## src/rtl/nv_scan_chain_ctrl.sv

```systemverilog
// Scan chain controller: serially loads a pattern into one mux-D scan chain,
// pulses a single capture cycle, then unloads the response into rsp_data.
module nv_scan_chain_ctrl #(
  parameter int CHAIN_LEN = 32,
  parameter int CNT_W     = $clog2(CHAIN_LEN)
) (
  input  logic                 nvdla_core_clk,
  input  logic                 nvdla_core_rstn,
  input  logic                 start,
  input  logic [CHAIN_LEN-1:0] pat_data,
  input  logic                 scan_out,
  output logic                 scan_en,
  output logic                 scan_in,
  output logic                 busy,
  output logic                 done,
  output logic [CHAIN_LEN-1:0] rsp_data
);

  localparam logic [2:0] ST_IDLE    = 3'd0;
  localparam logic [2:0] ST_SHIFT   = 3'd1;
  localparam logic [2:0] ST_CAPTURE = 3'd2;
  localparam logic [2:0] ST_UNLOAD  = 3'd3;
  localparam logic [2:0] ST_DONE    = 3'd4;

  localparam logic [CNT_W-1:0] CNT_LAST = CNT_W'(CHAIN_LEN - 1);
  localparam logic [CNT_W-1:0] CNT_ZERO = {CNT_W{1'b0}};
  localparam logic [CNT_W-1:0] CNT_ONE  = CNT_W'(1);

  logic [2:0]           state_r;
  logic [2:0]           state_s;
  logic [CNT_W-1:0]     cnt_r;
  logic [CNT_W-1:0]     cnt_s;
  logic [CHAIN_LEN-1:0] pat_r;
  logic [CHAIN_LEN-1:0] pat_s;
  logic                 scan_in_s;

  // Next-state, counter and pattern-latch logic
  always_comb begin
    state_s = state_r;
    cnt_s   = cnt_r;
    pat_s   = pat_r;
    case (state_r)
      ST_IDLE: begin
        if (start) begin
          state_s = ST_SHIFT;
          cnt_s   = CNT_ZERO;
          pat_s   = pat_data;
        end else begin
          state_s = ST_IDLE;
        end
      end
      ST_SHIFT: begin
        if (cnt_r == CNT_LAST) begin
          state_s = ST_CAPTURE;
          cnt_s   = CNT_ZERO;
        end else begin
          cnt_s   = cnt_r + CNT_ONE;
        end
      end
      ST_CAPTURE: begin
        state_s = ST_UNLOAD;
        cnt_s   = CNT_ZERO;
      end
      ST_UNLOAD: begin
        if (cnt_r == CNT_LAST) begin
          state_s = ST_DONE;
          cnt_s   = CNT_ZERO;
        end else begin
          cnt_s   = cnt_r + CNT_ONE;
        end
      end
      ST_DONE: begin
        state_s = ST_IDLE;
        cnt_s   = CNT_ZERO;
      end
      default: begin
        state_s = ST_IDLE;
        cnt_s   = CNT_ZERO;
      end
    endcase
  end

  // Tail-first serialisation: the first bit shifted in ends up in the tail flop
  always_comb begin
    if (state_s == ST_SHIFT) begin
      scan_in_s = pat_s[CNT_LAST - cnt_s];
    end else begin
      scan_in_s = 1'b0;
    end
  end

  // State, counter, pattern and registered chain-control outputs
  always_ff @(posedge nvdla_core_clk or negedge nvdla_core_rstn) begin
    if (!nvdla_core_rstn) begin
      state_r <= ST_IDLE;
      cnt_r   <= CNT_ZERO;
      pat_r   <= {CHAIN_LEN{1'b0}};
      scan_en <= 1'b0;
      scan_in <= 1'b0;
      busy    <= 1'b0;
      done    <= 1'b0;
    end else begin
      state_r <= state_s;
      cnt_r   <= cnt_s;
      pat_r   <= pat_s;
      scan_en <= (state_s == ST_SHIFT) || (state_s == ST_UNLOAD);
      scan_in <= scan_in_s;
      busy    <= (state_s != ST_IDLE);
      done    <= (state_s == ST_DONE);
    end
  end

  // Response capture: the tail emerges first, so fill from the top bit down
  always_ff @(posedge nvdla_core_clk or negedge nvdla_core_rstn) begin
    if (!nvdla_core_rstn) begin
      rsp_data <= {CHAIN_LEN{1'b0}};
    end else if (state_r == ST_UNLOAD) begin
      rsp_data[CNT_LAST - cnt_r] <= scan_out;
    end else begin
      rsp_data <= rsp_data;
    end
  end

endmodule

```

## config.mk

```make
export PLATFORM = asap7
export DESIGN_NAME = nv_scan_chain_ctrl
export DESIGN_NICKNAME = d
export VERILOG_FILES = /design/src/rtl/nv_scan_chain_ctrl.sv
export SDC_FILE = /design/constraint.sdc
export NUM_CORES = 1
export LEC_CHECK = 0
export BUFFER_PORTS_ARGS = -buffer_cell BUFx2_ASAP7_75t_R
export CAP_MARGIN = 20
export CORE_MARGIN = 2
export CORE_UTILIZATION = 48
export CORNER = TC
export CTS_CLUSTER_DIAMETER = 15
export CTS_CLUSTER_SIZE = 14
export DETAILED_ROUTE_END_ITERATION = 7
export HOLD_SLACK_MARGIN = 2.0
export MAX_ROUTING_LAYER = M5
export PLACE_DENSITY = 0.81
export SLEW_MARGIN = 40
export SYNTH_ARGS = -nofsm -noshare
export SYNTH_HDL_FRONTEND = slang
export SYNTH_SLANG_ARGS = --single-unit
```

## constraint.sdc

```tcl
# times in ps, capacitances in fF
create_clock -name nvdla_core_clk -period 539 [get_ports nvdla_core_clk]
set_input_delay 107.8 -clock nvdla_core_clk [delete_from_list [all_inputs] [get_ports nvdla_core_clk]]
set_output_delay 107.8 -clock nvdla_core_clk [all_outputs]
set_load 1 [all_outputs]
```

## asap7_excerpts/config.mk

```make
# Some lines of asap7/config.mk
# The design's config.mk overrides what is set with ?=.
export DONT_USE_CELLS          = *x1p*_ASAP7* *xp*_ASAP7*
export DONT_USE_CELLS          += SDF* ICG*
export PLACE_DENSITY ?= 0.60
export MIN_ROUTING_LAYER       ?= M2
export MIN_CLK_ROUTING_LAYER   ?= M4
export MAX_ROUTING_LAYER       ?= M7
```

## asap7_excerpts/tech.lef

```lef
# Some lines of asap7/lef/asap7_tech_1x_201209.lef
LAYER M2
  TYPE ROUTING ;
  DIRECTION HORIZONTAL ;
  WIDTH 0.018 ;
  PITCH 0.045 0.036 ;
END M2
LAYER M3
  TYPE ROUTING ;
  DIRECTION VERTICAL ;
  PITCH 0.036 ;
  WIDTH 0.018 ;
END M3
LAYER M4
  TYPE ROUTING ;
  DIRECTION HORIZONTAL ;
  PITCH 0.048 ;
  WIDTH 0.024 ;
END M4
LAYER M5
  TYPE ROUTING ;
  DIRECTION VERTICAL ;
  PITCH 0.048 ;
  WIDTH 0.024 ;
END M5
LAYER M6
  TYPE ROUTING ;
  DIRECTION HORIZONTAL ;
  PITCH 0.064 ;
  WIDTH 0.032 ;
END M6
LAYER M7
  TYPE ROUTING ;
  DIRECTION VERTICAL ;
  PITCH 0.064 ;
  WIDTH 0.032 ;
  TYPE ROUTING ;
  DIRECTION VERTICAL ;
END M7
# Some lines of asap7/lef/asap7sc7p5t_28_R_1x_220121a.lef
SITE asap7sc7p5t
  CLASS CORE ;
  SIZE 0.054 BY 0.270 ;
END asap7sc7p5t
```

## asap7_excerpts/setRC.tcl

```tcl
# Some lines of asap7/setRC.tcl
# kohm/um and fF/um, for estimates until the routed wires are extracted.
set_layer_rc -layer M2 -resistance 4.62311E-02 -capacitance 1.84542E-01
set_layer_rc -layer M3 -resistance 3.63251E-02 -capacitance 1.53955E-01
set_layer_rc -layer M4 -resistance 2.03083E-02 -capacitance 1.89434E-01
set_layer_rc -layer M5 -resistance 1.93005E-02 -capacitance 1.71593E-01
set_layer_rc -layer M6 -resistance 1.18619E-02 -capacitance 1.76146E-01
set_layer_rc -layer M7 -resistance 1.25311E-02 -capacitance 1.47030E-01
set_wire_rc -signal -resistance 3.23151E-02 -capacitance 1.73323E-01
set_wire_rc -clock -resistance 5.13971E-02 -capacitance 1.44549E-01
```

## asap7_excerpts/cells.lib

```liberty
/* Excerpt of the cell library that the flow read, with its values unchanged. Cells: for some kinds
   of gate, the type with the most total area after synthesis of the first run. It also covers part
   of the worst setup path after layout of the first run. Some of that path's arcs have their delay
   table, in full. Further tables are examples, with their first few index points only. Units and
   nominal conditions, the same in each file, are given once. Other cells, attributes and tables are
   omitted. */
/* asap7/lib/NLDM/asap7sc7p5t_INVBUF_RVT_TT_nldm_220122.lib.gz */
library (asap7sc7p5t_INVBUF_RVT_TT_nldm_211120) {
  delay_model : table_lookup;
  capacitive_load_unit (1,ff);
  leakage_power_unit : "1pW";
  time_unit : "1ps";
  voltage_unit : "1V";
  nom_temperature : 25;
  nom_voltage : 0.7;
  operating_conditions (PVT_0P7V_25C) {
    process : 1;
    temperature : 25;
    voltage : 0.7;
  }
  power_lut_template (power_template_7x7_x1) {
    variable_1 : input_transition_time;
    variable_2 : total_output_net_capacitance;
  }
  cell (INVx1_ASAP7_75t_R) {
    area : 0.04374;
    leakage_power () {
      value : 51.1588;
    }
    pin (Y) {
      direction : output;
      function : "!A";
      internal_power () {
        related_pin : "A";
        rise_power (power_template_7x7_x1) {
          index_1 ("5, 10");
          index_2 ("0.72, 1.44");
          values ( \
            "0.121576, 0.124757", \
            "0.116237, 0.119238" \
          );
        }
      }
    }
    pin (A) {
      direction : input;
      capacitance : 0.619928;
    }
  }
}
/* asap7/lib/NLDM/asap7sc7p5t_OA_RVT_TT_nldm_211120.lib.gz */
library (asap7sc7p5t_OA_RVT_TT_nldm_211120) {
  cell (OA21x2_ASAP7_75t_R) {
    area : 0.10206;
    leakage_power () {
      value : 177.822;
    }
    pin (Y) {
      direction : output;
      function : "(A1 * B) + (A2 * B)";
    }
    pin (A1) {
      direction : input;
      capacitance : 0.554684;
    }
    pin (A2) {
      direction : input;
      capacitance : 0.584891;
    }
    pin (B) {
      direction : input;
      capacitance : 0.572654;
    }
  }
}
/* asap7/lib/NLDM/asap7sc7p5t_SEQ_RVT_TT_nldm_220123.lib */
library (asap7sc7p5t_SEQ_RVT_TT_nldm_220123) {
  lu_table_template (delay_template_7x7) {
    variable_1 : input_net_transition;
    variable_2 : total_output_net_capacitance;
  }
  power_lut_template (passive_power_template_7x1) {
    variable_1 : input_transition_time;
  }
  cell (DFFASRHQNx1_ASAP7_75t_R) {
    area : 0.37908;
    leakage_power () {
      value : 288.555;
    }
    pin (QN) {
      direction : output;
      function : "IQN";
      timing () {
        related_pin : "CLK";
        timing_sense : non_unate;
        timing_type : rising_edge;
        cell_rise (delay_template_7x7) {
          index_1 ("5, 10, 20, 40, 80, 160, 320");
          index_2 ("0.72, 1.44, 2.88, 5.76, 11.52, 23.04, 46.08");
          values ( \
            "51.286, 56.4726, 65.0016, 79.1087, 103.387, 149.391, 240.437", \
            "53.0107, 58.1956, 66.7304, 80.8384, 105.117, 151.12, 242.151", \
            "56.3661, 61.5683, 70.0939, 84.197, 108.496, 154.343, 245.679", \
            "61.9452, 67.1315, 75.668, 89.7751, 114.05, 160.054, 251.087", \
            "69.8395, 75.034, 83.5705, 97.6775, 121.97, 167.944, 259.157", \
            "80.5917, 85.7686, 94.3048, 108.414, 132.658, 178.637, 269.669", \
            "94.6007, 99.7828, 108.309, 122.414, 146.703, 192.672, 283.54" \
          );
        }
      }
    }
    pin (CLK) {
      direction : input;
      capacitance : 0.462899;
      internal_power () {
        when : "(!D * !RESETN * !SETN * !QN)";
        rise_power (passive_power_template_7x1) {
          index_1 ("5, 10, 20");
          values ( \
            "0.267014, 0.264108, 0.259228" \
          );
        }
      }
    }
    pin (D) {
      direction : input;
      capacitance : 0.561679;
    }
    pin (RESETN) {
      direction : input;
      capacitance : 0.73979;
    }
    pin (SETN) {
      direction : input;
      capacitance : 1.07945;
    }
    ff (IQN,IQNN) {
      clear : "!SETN";
      clocked_on : "CLK";
      next_state : "!D";
      preset : "!RESETN";
    }
  }
}
/* asap7/lib/NLDM/asap7sc7p5t_SIMPLE_RVT_TT_nldm_211120.lib.gz */
library (asap7sc7p5t_SIMPLE_RVT_TT_nldm_211120) {
  lu_table_template (delay_template_7x7_x1) {
    variable_1 : input_net_transition;
    variable_2 : total_output_net_capacitance;
  }
  cell (NAND3x2_ASAP7_75t_R) {
    area : 0.2916;
    pin (Y) {
      direction : output;
      function : "(!A) + (!B) + (!C)";
      timing () {
        related_pin : "A";
        timing_sense : negative_unate;
        timing_type : combinational;
        cell_rise (delay_template_7x7_x1) {
          index_1 ("5, 10, 20, 40, 80, 160, 320");
          index_2 ("1.44, 2.88, 5.76, 11.52, 23.04, 46.08, 92.16");
          values ( \
            "10.0111, 13.2101, 19.2395, 30.9823, 53.9194, 99.8116, 191.5", \
            "11.6855, 14.8976, 20.9829, 32.7412, 55.7795, 101.688, 193.45", \
            "15.0663, 18.3944, 24.4955, 36.3726, 59.4762, 105.506, 197.161", \
            "19.9792, 24.3837, 31.6093, 43.3951, 66.7025, 112.613, 204.164", \
            "27.0679, 33.1407, 42.8769, 57.9245, 81.8119, 127.144, 219.245", \
            "37.7032, 45.8685, 59.0778, 79.4407, 110.022, 157.381, 248.88", \
            "54.1809, 64.9756, 82.8188, 109.901, 152.677, 215.081, 310.711" \
          );
        }
      }
    }
    pin (A) {
      direction : input;
      capacitance : 2.64384;
    }
    pin (B) {
      direction : input;
      capacitance : 2.58437;
    }
    pin (C) {
      direction : input;
      capacitance : 2.38467;
    }
  }
}
```

Word level (Yosys, flattened, before mapping)
Index checks and enable logic that the tools add are counted.
{"block": "classes", "order_cmp": 3, "n_reduce_logical": 5, "n_mux": 15, "addsub": 3, "n_eq_ne": 7}
{"cell": "32-bit two-way mux", "count": 2}
{"cell": "32-bit bitwise mux", "count": 1}
{"cell": "5-bit by 6-bit < comparator with 1-bit output (second input constant)", "count": 2}
{"cell": "3-bit one-hot mux with 4 select lines", "count": 1}
{"cell": "5-bit two-way mux", "count": 2}
{"cell": "5-bit one-hot mux with 2 select lines", "count": 1}
{"cell": "5-bit subtractor (first input constant)", "count": 2}
{"cell": "3-bit by 2-bit == test with 1-bit output (second input constant)", "count": 3}
{"cell": "3-bit by 1-bit == test with 1-bit output (second input constant)", "count": 2}
{"cell": "3-bit two-way mux", "count": 2}
{"cell": "5-bit by 1-bit adder with 5-bit output (second input constant)", "count": 1}
{"cell": "1-bit binary-select mux with 5-bit select", "count": 1}
{"cell": "1-bit demux with 5-bit select", "count": 1}
{"cell": "5-bit == test (second input constant)", "count": 1}
{"cell": "5-bit by 1-bit >= comparator with 1-bit output (second input constant)", "count": 1}
{"cell": "1-bit two-way mux", "count": 4}
{"cell": "3-bit == test (second input constant)", "count": 1}
{"cell": "3-bit logical NOT", "count": 1}
{"cell": "3-bit nonzero test", "count": 1}
{"cell": "2-bit OR reduction", "count": 1}
{"cell": "1-bit logical AND", "count": 1}
{"cell": "1-bit logical OR", "count": 1}
{"block": "word_totals", "regBits": 76, "wordCells": 41, "inputBits": 36, "output_inout_bits": 36}

Logic depth before layout (Yosys ltp)
Gate-level depths: netlist of the first run.
{"block": "logic_depth", "ltp_word": 7, "depth_mapped": 10, "depth_no_buf": 8}

Worst setup path after synthesis of the first run
No wires, ideal clock.
{"block": "synth_timing", "path_type": "input-to-reg", "startpoint": "input port start", "endpoint": "register scan_in", "slack_ps": 183.4, "required_time_ps": 517.3, "n_path_buf": 2, "arrival_time_ps": 333.9, "path_stages": 9, "setup_time_ps": 21.7, "path_cell_list": "AND4x2 > BUFx6f > BUFx12f > OR2x2 > AND5x1 > AOI211x1 > OA21x2 > OAI21x1 > AND4x2"}
{"block": "synth_between", "elab_chain_cells": 6, "elab_cells_between_ends": 11, "cone_classes": "add/sub: 1; eq/ne: 1; mux: 9"}
{"item": "start: declaration", "line": "9", "rtl": "input logic start,"}
{"item": "5-bit two-way mux", "line": "44", "rtl": "if (start) begin"}
{"item": "5-bit one-hot mux with 2 select lines", "line": "42", "rtl": "case (state_r)"}
{"item": "5-bit subtractor", "line": "86", "rtl": "scan_in_s = pat_s[CNT_LAST - cnt_s];"}
{"item": "1-bit binary-select mux with 5-bit select", "line": "86"}
{"item": "1-bit two-way mux (not written as such)", "line": "86"}
{"item": "1-bit two-way mux *", "line": "85", "rtl": "if (state_s == ST_SHIFT) begin"}
{"item": "net scan_in_s", "line": "35", "rtl": "logic scan_in_s;"}
{"item": "end signal: assignment", "line": "107", "rtl": "scan_in <= scan_in_s;"}
{"item": "end: declaration", "line": "13", "rtl": "output logic scan_in,"}
Mark *: on every way through the listed nets, which the timed path passes. The rest lies on a longest branch. The select of a mux whose other input is x is not followed.
A chain may end at the register's enable or synchronous reset.

Cells and area after synthesis of the first run, for the excerpt's cell types
{"cell_type": "DFFASRHQNx1", "count": 74, "area_um2": 28.052}
{"cell_type": "INVx1", "count": 73, "area_um2": 3.193}
{"cell_type": "OA21x2", "count": 31, "area_um2": 3.164}
{"cell_type": "NAND3x2", "count": 1, "area_um2": 0.292}
{"cell_type": "other types (33)", "count": 279, "area_um2": 27.833}
{"cell_type": "total", "count": 458, "area_um2": 62.534}

Worst setup path after layout of the first run, arc by arc
Loads are pin plus wire capacitance. Wire resistance can move a delay away from a plain table lookup.
{"block": "layout_path_start", "path_type": "reg-to-reg", "launch_clk_at_ps": 63.1}
{"cell_type": "DFFASRHQNx1", "pins": "CLK -> QN", "edges": "rise -> rise", "wire_delay_in_ps": 0.0, "input_transition_ps": 23.6, "output_load_fF": 12.40, "cell_delay_ps": 111.9}
{"cell_type": "INVx8", "pins": "A -> Y", "edges": "rise -> fall", "wire_delay_in_ps": 2.3, "input_transition_ps": 123.3, "output_load_fF": 6.31, "cell_delay_ps": 20.1}
{"cell_type": "OR5x1", "pins": "E -> Y", "edges": "fall -> fall", "wire_delay_in_ps": 0.2, "input_transition_ps": 26.0, "output_load_fF": 12.89, "cell_delay_ps": 95.9}
{"cell_type": "NAND3x2", "pins": "A -> Y", "edges": "fall -> rise", "wire_delay_in_ps": 3.7, "input_transition_ps": 104.5, "output_load_fF": 14.89, "cell_delay_ps": 71.5}
{"cell_type": "AO211x2", "pins": "A2 -> Y", "edges": "rise -> rise", "wire_delay_in_ps": 1.5, "input_transition_ps": 91.1, "output_load_fF": 0.50, "cell_delay_ps": 40.8}
{"cell_type": "OA211x2", "pins": "B -> Y", "edges": "rise -> rise", "wire_delay_in_ps": 0.0, "input_transition_ps": 10.6, "output_load_fF": 0.60, "cell_delay_ps": 25.9}
{"cell_type": "OA33x2", "pins": "A1 -> Y", "edges": "rise -> rise", "wire_delay_in_ps": 0.0, "input_transition_ps": 10.9, "output_load_fF": 0.69, "cell_delay_ps": 25.9}
{"cell_type": "AND4x2", "pins": "A -> Y", "edges": "rise -> rise", "wire_delay_in_ps": 0.1, "input_transition_ps": 9.8, "output_load_fF": 0.74, "cell_delay_ps": 31.4}
{"block": "layout_capture", "arrival_time_ps": 494.5, "required_time_ps": 584.8, "slack_ps": 90.3}

==> metrics.md, run 1 <==
| Metric | Value |
|---|---|
| Status | completed |
| Site Rows | 41 |
| Synthesis-to-layout area growth | 15.32% |
| Synth area leaders | DFFASRHQNx1, INVx1, OA21x2 |
| Chip height | 15.41 um |
| Layout cell share with drive strength beyond 1 | 0.3356 |
| Hold WS | 60.21 ps |
| Post-CTS resize count | 0 |
| Mapped Area | 62.53 um^2 |
| Max VDD drop | roughly 3.1 mV |
| DP HPWL | 946.7 um |
| CTS tree | done |
| Post-synthesis cell type count | 37 |
| Syn. warnings | 1 |
| Reg2reg end | scan_in |
| Initial drt markers | 70 |
| Static Leak | between 40 and 50 nW |
| CP arrival | 494 ps |
| WL/cell | between 1.5 and 2 um |
| Setup TNS | 0 ps |
| Die area | 237.6 um^2 |
| Setup Fix Bufs, Post-CTS | 0 |
| Worst Setup End Kind | flop |
| Dominant cell type by area after synthesis | DFFASRHQNx1 |
| Total core area | 125.5 um^2 |
| Post-synth top area share | 0.4486 |
| Post-CTS Hold Buffers | 0 |
| DP Area | 70.22 um^2 |
| Number of top-level pins | 72 |
| H-tree level count | 3 |
| Final Hold Viols | 0 |
| Clock sink total | 74 |
| Diodes inserted | 0 |
| Tcrit/Tclk final | 0.8325 |
| Fmax | between 2 and 2.5 GHz |
| CTS root buf | BUFx4 |
| Cell with the most instances after synthesis | DFFASRHQNx1 |
| Number of fill cells | 657 |
| Seq/Total Area, Yosys | 0.4486 |
| DRT antenna net count | 0 |
| Max Slew Vio Count | 0 |
| Number of buffers created by CTS | 9 |
| CP required | 585 ps |
| Pin count of the biggest net entering global routing | 51 |
| Vias in the first global route | around 4.1k |
| First-pass GRT wire length | 2053 um |
| Slew Limit Headroom | 0.5114 |
| Clk slew on worst S/H paths | around 24 ps |
| PD cells | 12060 nW/um^2 |
| GRT overflow | 0 |
| Die W | 15.41 um |
| Cell area after layout | 72.11 um^2 |
| R2R cell count | 7 |
| Vias | 4427 |
| Initial Util | 0.4981 |
| Avg Cell Area, Syn | 0.1365 um^2 |
| Clock Path Buffers | 2 |
| DRC Markers | 0 |
| Setup-failing EPs final | 0 |
| Worst Clk Skew | 4.151 ps |
| M3 wire length | 603 um |
| Tot GR Track Use | 0.08488 |
| Post-synth top cells | DFFASRHQNx1, INVx1, OR2x2 |
| Nets | 618 |
| Worst skew pair latency | 64 ps |
| Hold Path Class | in2async |
| Max-Cap Viols | 0 |
| DR WL M4 | 142 um |
| Launch point of the worst reg-to-reg path | done |
| Unrepaired setup endpoints after global routing | false |
| Main synth FF type | DFFASRHQNx1 |
| Drt via density | 6.617 |
| #FFs+latches synth | 74 |
| M2 WL | 469 um |
| PortBufs | 71 |
| Fin crit period | 448.7 ps |
| Routed Wire Length | 1265 um |
| Fraction of registers with async set/reset | 1.000 |
| Global placement routability congestion | roughly 0.62 |
| Cells after Synth | 458 |
| Reg2reg setup slack | 90 ps |
| Crit path launch type | flop |
| DR pass1 iterations | 4 |
| Kind of critical path | reg2reg |
| Crit-path max FO | 17 |
| Slew of the pin with the lowest slew margin | 156.4 ps |
-- routing by layer --
layer | track usage | up-vias | part of all wire
M5 | 0.02367 | 0 | 0.040
M2 | 0.1418 | 2419 | 0.37
M4 | 0.02927 | 43 | 0.11
M1 | - | 1700 | -
M3 | 0.1248 | 265 | 0.48
M7 | - | - | 0
M6 | - | 0 | 0
-- registers in the layout, summed over array words and instances, names as in the netlist --
| register | cells |
|---|---|
| state_r | 2 |
| scan_in | 1 |
| pat_r | 32 |
| done | 1 |
| rsp_data | 32 |
| busy | 1 |
| cnt_r | 5 |
-- worst max-delay path, cell delays in order, from the launching register on --
cell and delay, ps:
DFFASRHQNx1 112, INVx8 20, OR5x1 96, NAND3x2 72, AO211x2 41, OA211x2 26, OA33x2 26, AND4x2 31
-- how the worst max path moves through the flow --
stage | startpoint | end | cells past startpoint
2_1_floorplan | start | scan_in | 9
3_3_place_gp | done | scan_in | 7
3_5_place_dp | done | scan_in | 7
4_1_cts | done | scan_in | 7
5_1_grt | done | scan_in | 7
6_report | done | scan_in | 7
-- layout make-up --
| cell class | count | area (um^2) | share of cell area |
|---|---|---|---|
| Timing Repair Buffer | 74 | 5.453 | 0.07562 |
| Inverter | 76 | 3.470 | 0.04812 |
| Clock inverter | 3 | 0.2187 | 0.003033 |
| Sequential cell | 74 | 28.05 | 0.3890 |
| Clock buffer | 13 | 1.677 | 0.02325 |
| Tap cell | 82 | 2.391 | 0.03316 |
| Tie cell | 74 | 3.237 | 0.04488 |
| Multi-Input combinational cell | 273 | 27.61 | 0.3829 |
-- through the flow --
step / setup slack, ps / std cells / power (mW) / utilization
after global routing: 76.98 / 669 / 0.9077 / 0.5744
final: 90.27 / 669 / 0.8699 / 0.5744
after floorplan: 183.4 / 531 / 0.7098 / -
after CTS: 96.41 / 669 / 0.8738 / 0.5744
after global placement: 107.0 / 653 / 0.7517 / 0.5592
after detailed placement: 99.59 / 653 / 0.7583 / 0.5594
-- power by group --
group | total, mW | internal, mW | switching [mW]
sequential | 0.286 | 0.251 | 0.0354
clock | 0.117 | 0.0600 | 0.0569
combinational | 0.467 | 0.230 | 0.236
total | 0.870 | 0.541 | 0.329
-- placed cells by master (no fill, tap or decap), types with 21 or more instances in the layout --
cell	instances
TIEHIx1	74
OR4x1	22
NAND2x1	24
DFFASRHQNx1	74
AO21x1	26
AND3x1	29
OA21x2	31
INVx1	73
AND2x2	21
OR2x2	32
BUFx2	70
-- cell families after synthesis --
family / synth area share
AO/OA/AOI/OAI: 0.1553
AND/OR/NAND/NOR: 0.2812
XOR/XNOR: 0.005129
buffers and inverters: 0.1091
other: 0.0006995
flip-flops: 0.4486
Note: power is estimated with default switching activity, not from simulation.
==> run 2: changes to the inputs <==
clock period = 420 ps   (was 539 ps; I/O delays follow)
==> run 2 against run 1 <==
Sequential cell count unchanged; clock power up 32%; largest cell class unchanged; maximum frequency up 15%; worst hold slack worse by 21 ps; critical endpoint unchanged; final area up 1.0%; sequential share of layout area down 0.39 points; via count up 1.8%; total power up 30%; cell count up 0.90%; non-clock buffer count up 6.
==> metrics.md, run 2 (synthesized netlist as in run 1, its figures left out) <==
| Metric | Value |
|---|---|
| DR pass1 iterations | 4 (unchanged) |
| Top flop regs | pat_r x32, rsp_data x32, cnt_r x5 |
| Total core area | 125.5 um^2 (unchanged) |
| Slew Limit Headroom | 0.5219 (+0.01053) |
| DRT antenna net count | 0 (unchanged) |
| DRC Markers | 0 (unchanged) |
| CTS root buf | BUFx4 |
| DR WL M4 | 143 um (+0.70%) |
| Vias in the first global route | 4164 (+0.56%) |
| Drt via density | 6.674 (+0.86%) |
| Chip height | 15.41 um (unchanged) |
| Setup-failing EPs final | 0 (unchanged) |
| Unrepaired setup endpoints after global routing | false |
| Initial Util | 0.4981 (unchanged) |
| GR peak layer | M2 |
| Max Slew Vio Count | 0 (unchanged) |
| Static Leak | 48.80 nW (+2.9%) |
| M3 global-route usage | 0.1292 (+0.004355) |
| Cell area after layout | 72.84 um^2 (+1.0%) |
| Vias | 4505 (+1.8%) |
| Comb pwr share | 0.543 (+0.006) |
| Clk slew on worst S/H paths | 23 ps (about the same) |
| Initial drt markers | 87 (+24%) |
| Post-CTS Hold Buffers | 0 (unchanged) |
| PortBufs | 71 (unchanged) |
| DP HPWL | 970.3 um (+2.5%) |
| Site Rows | 41 (unchanged) |
| WL/cell | 1.890 um (about the same) |
| Kind of critical path | reg2reg |
| H-tree level count | 3 (unchanged) |
| Post-CTS resize count | 0 (unchanged) |
| M2 Use GR | 0.1370 (-0.004747) |
| Max VDD drop | 3.830 mV (+26%) |
| Sw frac | 0.3713 (-0.006696) |
| Commonest non-fill, non-tap cells in the layout | DFFASRHQNx1, TIEHIx1, INVx1, BUFx2, OR2x2 |
| Setup TNS | 0 ps (unchanged) |
| Diodes inserted | 0 (unchanged) |
| Power share of the sequential group | 0.320 (-0.009) |
| Status | completed |
| Internal | 0.7099 mW (+31%) |
| Max-Cap Viols | 0 (unchanged) |
| Global placement routability congestion | 0.6560 (+5.7%) |
| Number of fill cells | 658 (+0.15%) |
| Tot GR Track Use | 0.08468 (-0.0002040) |
| Pin count of the biggest net entering global routing | 44 (-14%) |
| Tcrit/Tclk final | 0.9314 (+0.09884) |
| Number of buffers created by CTS | 9 (unchanged) |
| Worst Setup End Kind | flop |
| DP Area | 70.84 um^2 (+0.89%) |
| Die W | 15.41 um (unchanged) |
| PD cells | 15500 nW/um^2 (+29%) |
| Setup Fix Bufs, Post-CTS | 0 (unchanged) |
| Clock sink total | 74 (unchanged) |
| Clk network pwr share | 0.137 (+0.003) |
| CTS tree | done |
| CP arrival | 439 ps (-55 ps) |
| Layout cell share with drive strength beyond 1 | 0.3423 (+0.006722) |
| Fin crit period | 391.2 ps (-57.56 ps) |
| M4 Use GR | 0.02699 (-0.002276) |
| GRT overflow | 0 (unchanged) |
| Clock Path Buffers | 2 (unchanged) |
| Final Hold Viols | 0 (unchanged) |
| Nets | 624 (+0.97%) |
| P_sw | 0.4193 mW (+28%) |
| First-pass GRT wire length | 2047 um (-0.29%) |
| CP required | 468 ps (-116 ps) |
| M3 wire length | 611 um (+1.3%) |
| Crit path launch type | flop |
| Crit-path max FO | 17 (unchanged) |
| Routed Wire Length | 1276 um (+0.87%) |
| M2 WL | 468 um (-0.21%) |
| Hold Path Class | in2async |
| Worst Clk Skew | 3.703 ps (-0.4480 ps) |
| Slew of the pin with the lowest slew margin | 153.0 ps (-3.368 ps) |
| Synthesis-to-layout area growth | 16.48% |
| Number of top-level pins | 72 (unchanged) |
| Die area | 237.6 um^2 (unchanged) |
| Worst skew pair latency | 63 ps (about the same) |
| Fmax | 2.556 GHz (+15%) |
[run 2: cell types whose count changed in the layout (fill, tap and decap cells not counted)]
cell and delta:
BUFx8 +1, BUFx6f +2, BUFx2 +3, INVx3 -3
BUFx3 +3
[run 2: routing by layer]
layer	vias to the layer above	part of all wire
M7	-	0
M6	0	0
M5	0	0.042
M4	42	0.11
M3	291	0.48
M2	2461	0.37
M1	1711	-
[run 2: critical path, cell delays in order, from the launching register on]
cell and delay [ps]:
DFFASRHQNx1 87, INVx1 30, OR4x2 74, NAND3x2 58, AO211x2 40, OA211x2 26
OA33x2 26, AND4x2 32
[run 2: path summary, 6_finish.rpt]
path | startpoint | to | slack [ps] | cells past startpoint
worst max-delay path | cnt_r[1] | scan_in | 29 | 7
worst min-delay path | nvdla_core_rstn | rsp_data[11] | 39 | 1
worst max register to register | cnt_r[1] | scan_in | 29 | 7
worst min register to register | rsp_data[18] | rsp_data[18] | 69 | 2
max in group asynchronous | nvdla_core_rstn | pat_r[30] | 280 | 2
min in group nvdla_core_clk | pat_data[31] | pat_r[31] | 44 | 2
[run 2: metrics by stage]
stage          worst slack (ps)  power [mW]    util  hold slack, ps  cells
5_1_grt                   21.22       1.174  0.5803           39.13    675
4_1_cts                   33.46       1.133  0.5803           41.59    675
6_report                  28.83       1.129  0.5803           39.38    675
3_5_place_dp              29.15      0.9806  0.5643           69.70    659
3_3_place_gp              34.09      0.9711  0.5643           69.89    659
2_1_floorplan             77.16      0.9109       -           62.84    531
[run 2: final cells by class]
class	count	area [um^2]	share of cell area
sequential	74	28.05	0.3851
multi-input combinational	273	27.61	0.3791
timing repair buffer	80	6.080	0.08347
inverter	76	3.470	0.04764
tie	74	3.237	0.04444
tap	82	2.391	0.03283
clock buffer	16	1.997	0.02742
[run 2: power groups by stage]
| stage | combinational [mW] | clock [mW] | sequential, mW |
|---|---|---|---|
| 3_3_place_gp | 0.604 | 0 | 0.367 |
| 4_1_cts | 0.615 | 0.157 | 0.362 |
| 6_report | 0.613 | 0.155 | 0.362 |
| 3_5_place_dp | 0.612 | 0 | 0.368 |
| 5_1_grt | 0.644 | 0.163 | 0.366 |
| 2_1_floorplan | 0.556 | 0 | 0.355 |
==> run 3: changes to the inputs <==
CORE_ASPECT_RATIO = 0.7   (was unset)
==> run 3 against run 2 <==
Sequential cell count is the same; combinational power is 1% higher; global-route usage is 0.50 points higher; core utilization rose by 0.12 points; count of clock-buffer cells in the layout fell by 3; cell count down 1.8%; critical path depth grew 1; first-iteration DRC count increased by 46%; total power is 0.18% lower; critical endpoint unchanged; largest cell class unchanged; largest power group unchanged; highest routed layer unchanged.
==> metrics.md, run 3 (synthesized netlist as in run 1, its figures left out) <==
| Metric | Value |
|---|---|
| Hold Path Class | in2async |
| Setup-failing EPs final | 0 (unchanged) |
| Max Slew Vio Count | 0 (unchanged) |
| Chip height | 13.55 um (-12%) |
| Worst Clk Skew | 3.575 ps (-0.1273 ps) |
| Final Hold Viols | 0 (unchanged) |
| Initial Util | 0.5026 (+0.004436) |
| Crit-path max FO | 17 (unchanged) |
| Setup TNS | 0 ps (unchanged) |
| Worst skew pair latency | 63 ps (about the same) |
| Max VDD drop | 3.897 mV (+1.8%) |
| Pin count of the biggest net entering global routing | 45 (+2.3%) |
| Initial drt markers | 127 (+46%) |
| H-tree level count | 3 (unchanged) |
| Die W | 17.64 um (+14%) |
| Number of fill cells | 667 (+1.4%) |
| R2R cell count | 8 (+1) |
| Slew Limit Headroom | 0.5508 (+0.02886) |
| CP arrival | 442 ps (+2 ps) |
| Drt via density | 6.920 (+3.7%) |
| First-pass GRT wire length | 2120 um (+3.6%) |
| DRC Markers | 0 (unchanged) |
| Reg2reg end | scan_in |
| Max-Cap Viols | 0 (unchanged) |
| DP HPWL | 991.4 um (+2.2%) |
| Slowest stage cell, crit path | OR4x2 |
| Post-CTS Hold Buffers | 0 (unchanged) |
| Clock Path Buffers | 2 (unchanged) |
| Vias in the first global route | 4112 (-1.2%) |
| Clock sink total | 74 (unchanged) |
| CP required | 466 ps (-3 ps) |
| Nets | 626 (+0.32%) |
| Number of buffers created by CTS | 9 (unchanged) |
| Post-CTS resize count | 0 (unchanged) |
| Number of top-level pins | 72 (unchanged) |
| Commonest non-fill, non-tap cells in the layout | DFFASRHQNx1, TIEHIx1, INVx1, BUFx2, OR2x2 |
| Launch point of the worst reg-to-reg path | done |
| Crit path launch type | flop |
| Unrepaired setup endpoints after global routing | false |
| DRT antenna net count | 0 (unchanged) |
| PortBufs | 71 (unchanged) |
| Worst Setup End Kind | flop |
| WL/cell | 2.008 um (+6.2%) |
| Kind of critical path | reg2reg |
| Clk slew on worst S/H paths | 23 ps (about the same) |
| GRT overflow | 0 (unchanged) |
| Bufs and invs on worst path | 2 (+1) |
| Global placement routability congestion | 0.6493 (-1.0%) |
| Total core area | 124.4 um^2 (-0.88%) |
| CTS tree | done |
| CTS root buf | BUFx4 |
| Diodes inserted | 0 (unchanged) |
| Synthesis-to-layout area growth | 15.69% |
| Hold WS | 40.80 ps (+1.419 ps) |
| Static Leak | 48.67 nW (-0.26%) |
| Reg2reg setup slack | 24 ps (-5 ps) |
| Site Rows | 34 (-17%) |
| Tot GR Track Use | 0.08965 (+0.004970) |
| Status | completed |
| Fin crit period | 396.3 ps (+5.108 ps) |
| PD cells | 15580 nW/um^2 (+0.51%) |
| DR pass1 iterations | 4 (unchanged) |
| CP Cell Sequence | BUFx3, INVx8, OR4x2, NAND3x2, AO211x2, OA211x2, OA33x2, AND4x2 |
| Vias | 4588 (+1.8%) |
| Slew of the pin with the lowest slew margin | 143.7 ps (-9.236 ps) |
| Tcrit/Tclk final | 0.9435 (+0.01216) |
| Layout cell share with drive strength beyond 1 | 0.3445 (+0.002211) |
| Die area | 239.0 um^2 (+0.62%) |
| Fmax | 2.523 GHz (-1.3%) |
| Setup Fix Bufs, Post-CTS | 0 (unchanged) |
| Largest stage delay, worst path | 74 ps (-13 ps) |
| Crit path max-delay family | simple AND/OR/NAND/NOR gates |
| Routed Wire Length | 1331 um (+4.3%) |
| Top flop regs | pat_r x32, rsp_data x32, cnt_r x5 |
[run 3: worst max-delay path by stage]
stage / slack, ps / cells past startpoint / end / from
2_1_floorplan: 77 / 9 / scan_in / state_r[1]
3_3_place_gp: 22 / 9 / scan_in / start
3_5_place_dp: 16 / 9 / scan_in / start
4_1_cts: 28 / 8 / scan_in / done
5_1_grt: 11 / 8 / scan_in / state_r[1]
6_report: 24 / 8 / scan_in / done
[run 3: worst reg2reg max path, stage by stage (launching register included)]
cell and delay (ps):
DFFASRHQNx1 66, BUFx3 31, INVx8 11, OR4x2 75, NAND3x2 66, AO211x2 45, OA211x2 27, OA33x2 27
AND4x2 32
[run 3: final cells by class]
cell class	count	area [um^2]	share of cell area
timing repair buffer	82	6.197	0.08565
tap	68	1.983	0.02741
multi-input combinational	273	27.61	0.3817
clock inverter	3	0.2479	0.003426
inverter	76	3.470	0.04796
sequential	74	28.05	0.3877
clock buffer	13	1.545	0.02136
tie	74	3.237	0.04474
[run 3: layer usage]
layer / track usage / wire length, um / share of wire
M7: - / 0 / 0
M6: - / 0 / 0
M5: 0.01633 / 42 / 0.032
M4: 0.03026 / 180 / 0.14
M3: 0.1257 / 609 / 0.46
M2: 0.1652 / 499 / 0.37
[run 3: power by group]
part,leakage (nW),switching [mW],internal (mW)
registers,12.5,0.0413,0.322
clock network,2.21,0.0733,0.0697
logic,34.0,0.318,0.303
total,48.7,0.433,0.694
[run 3: stage by stage]
step	worst slack, ps	util	instance area, um^2	cells	power, mW
after floorplan	77.16	-	65.73	531	0.9109
after global placement	21.69	0.5670	70.55	647	0.9766
after detailed placement	15.52	0.5670	70.55	647	0.9875
after CTS	27.64	0.5814	72.35	663	1.128
after global routing	11.01	0.5814	72.35	663	1.174
final	23.72	0.5814	72.35	663	1.127
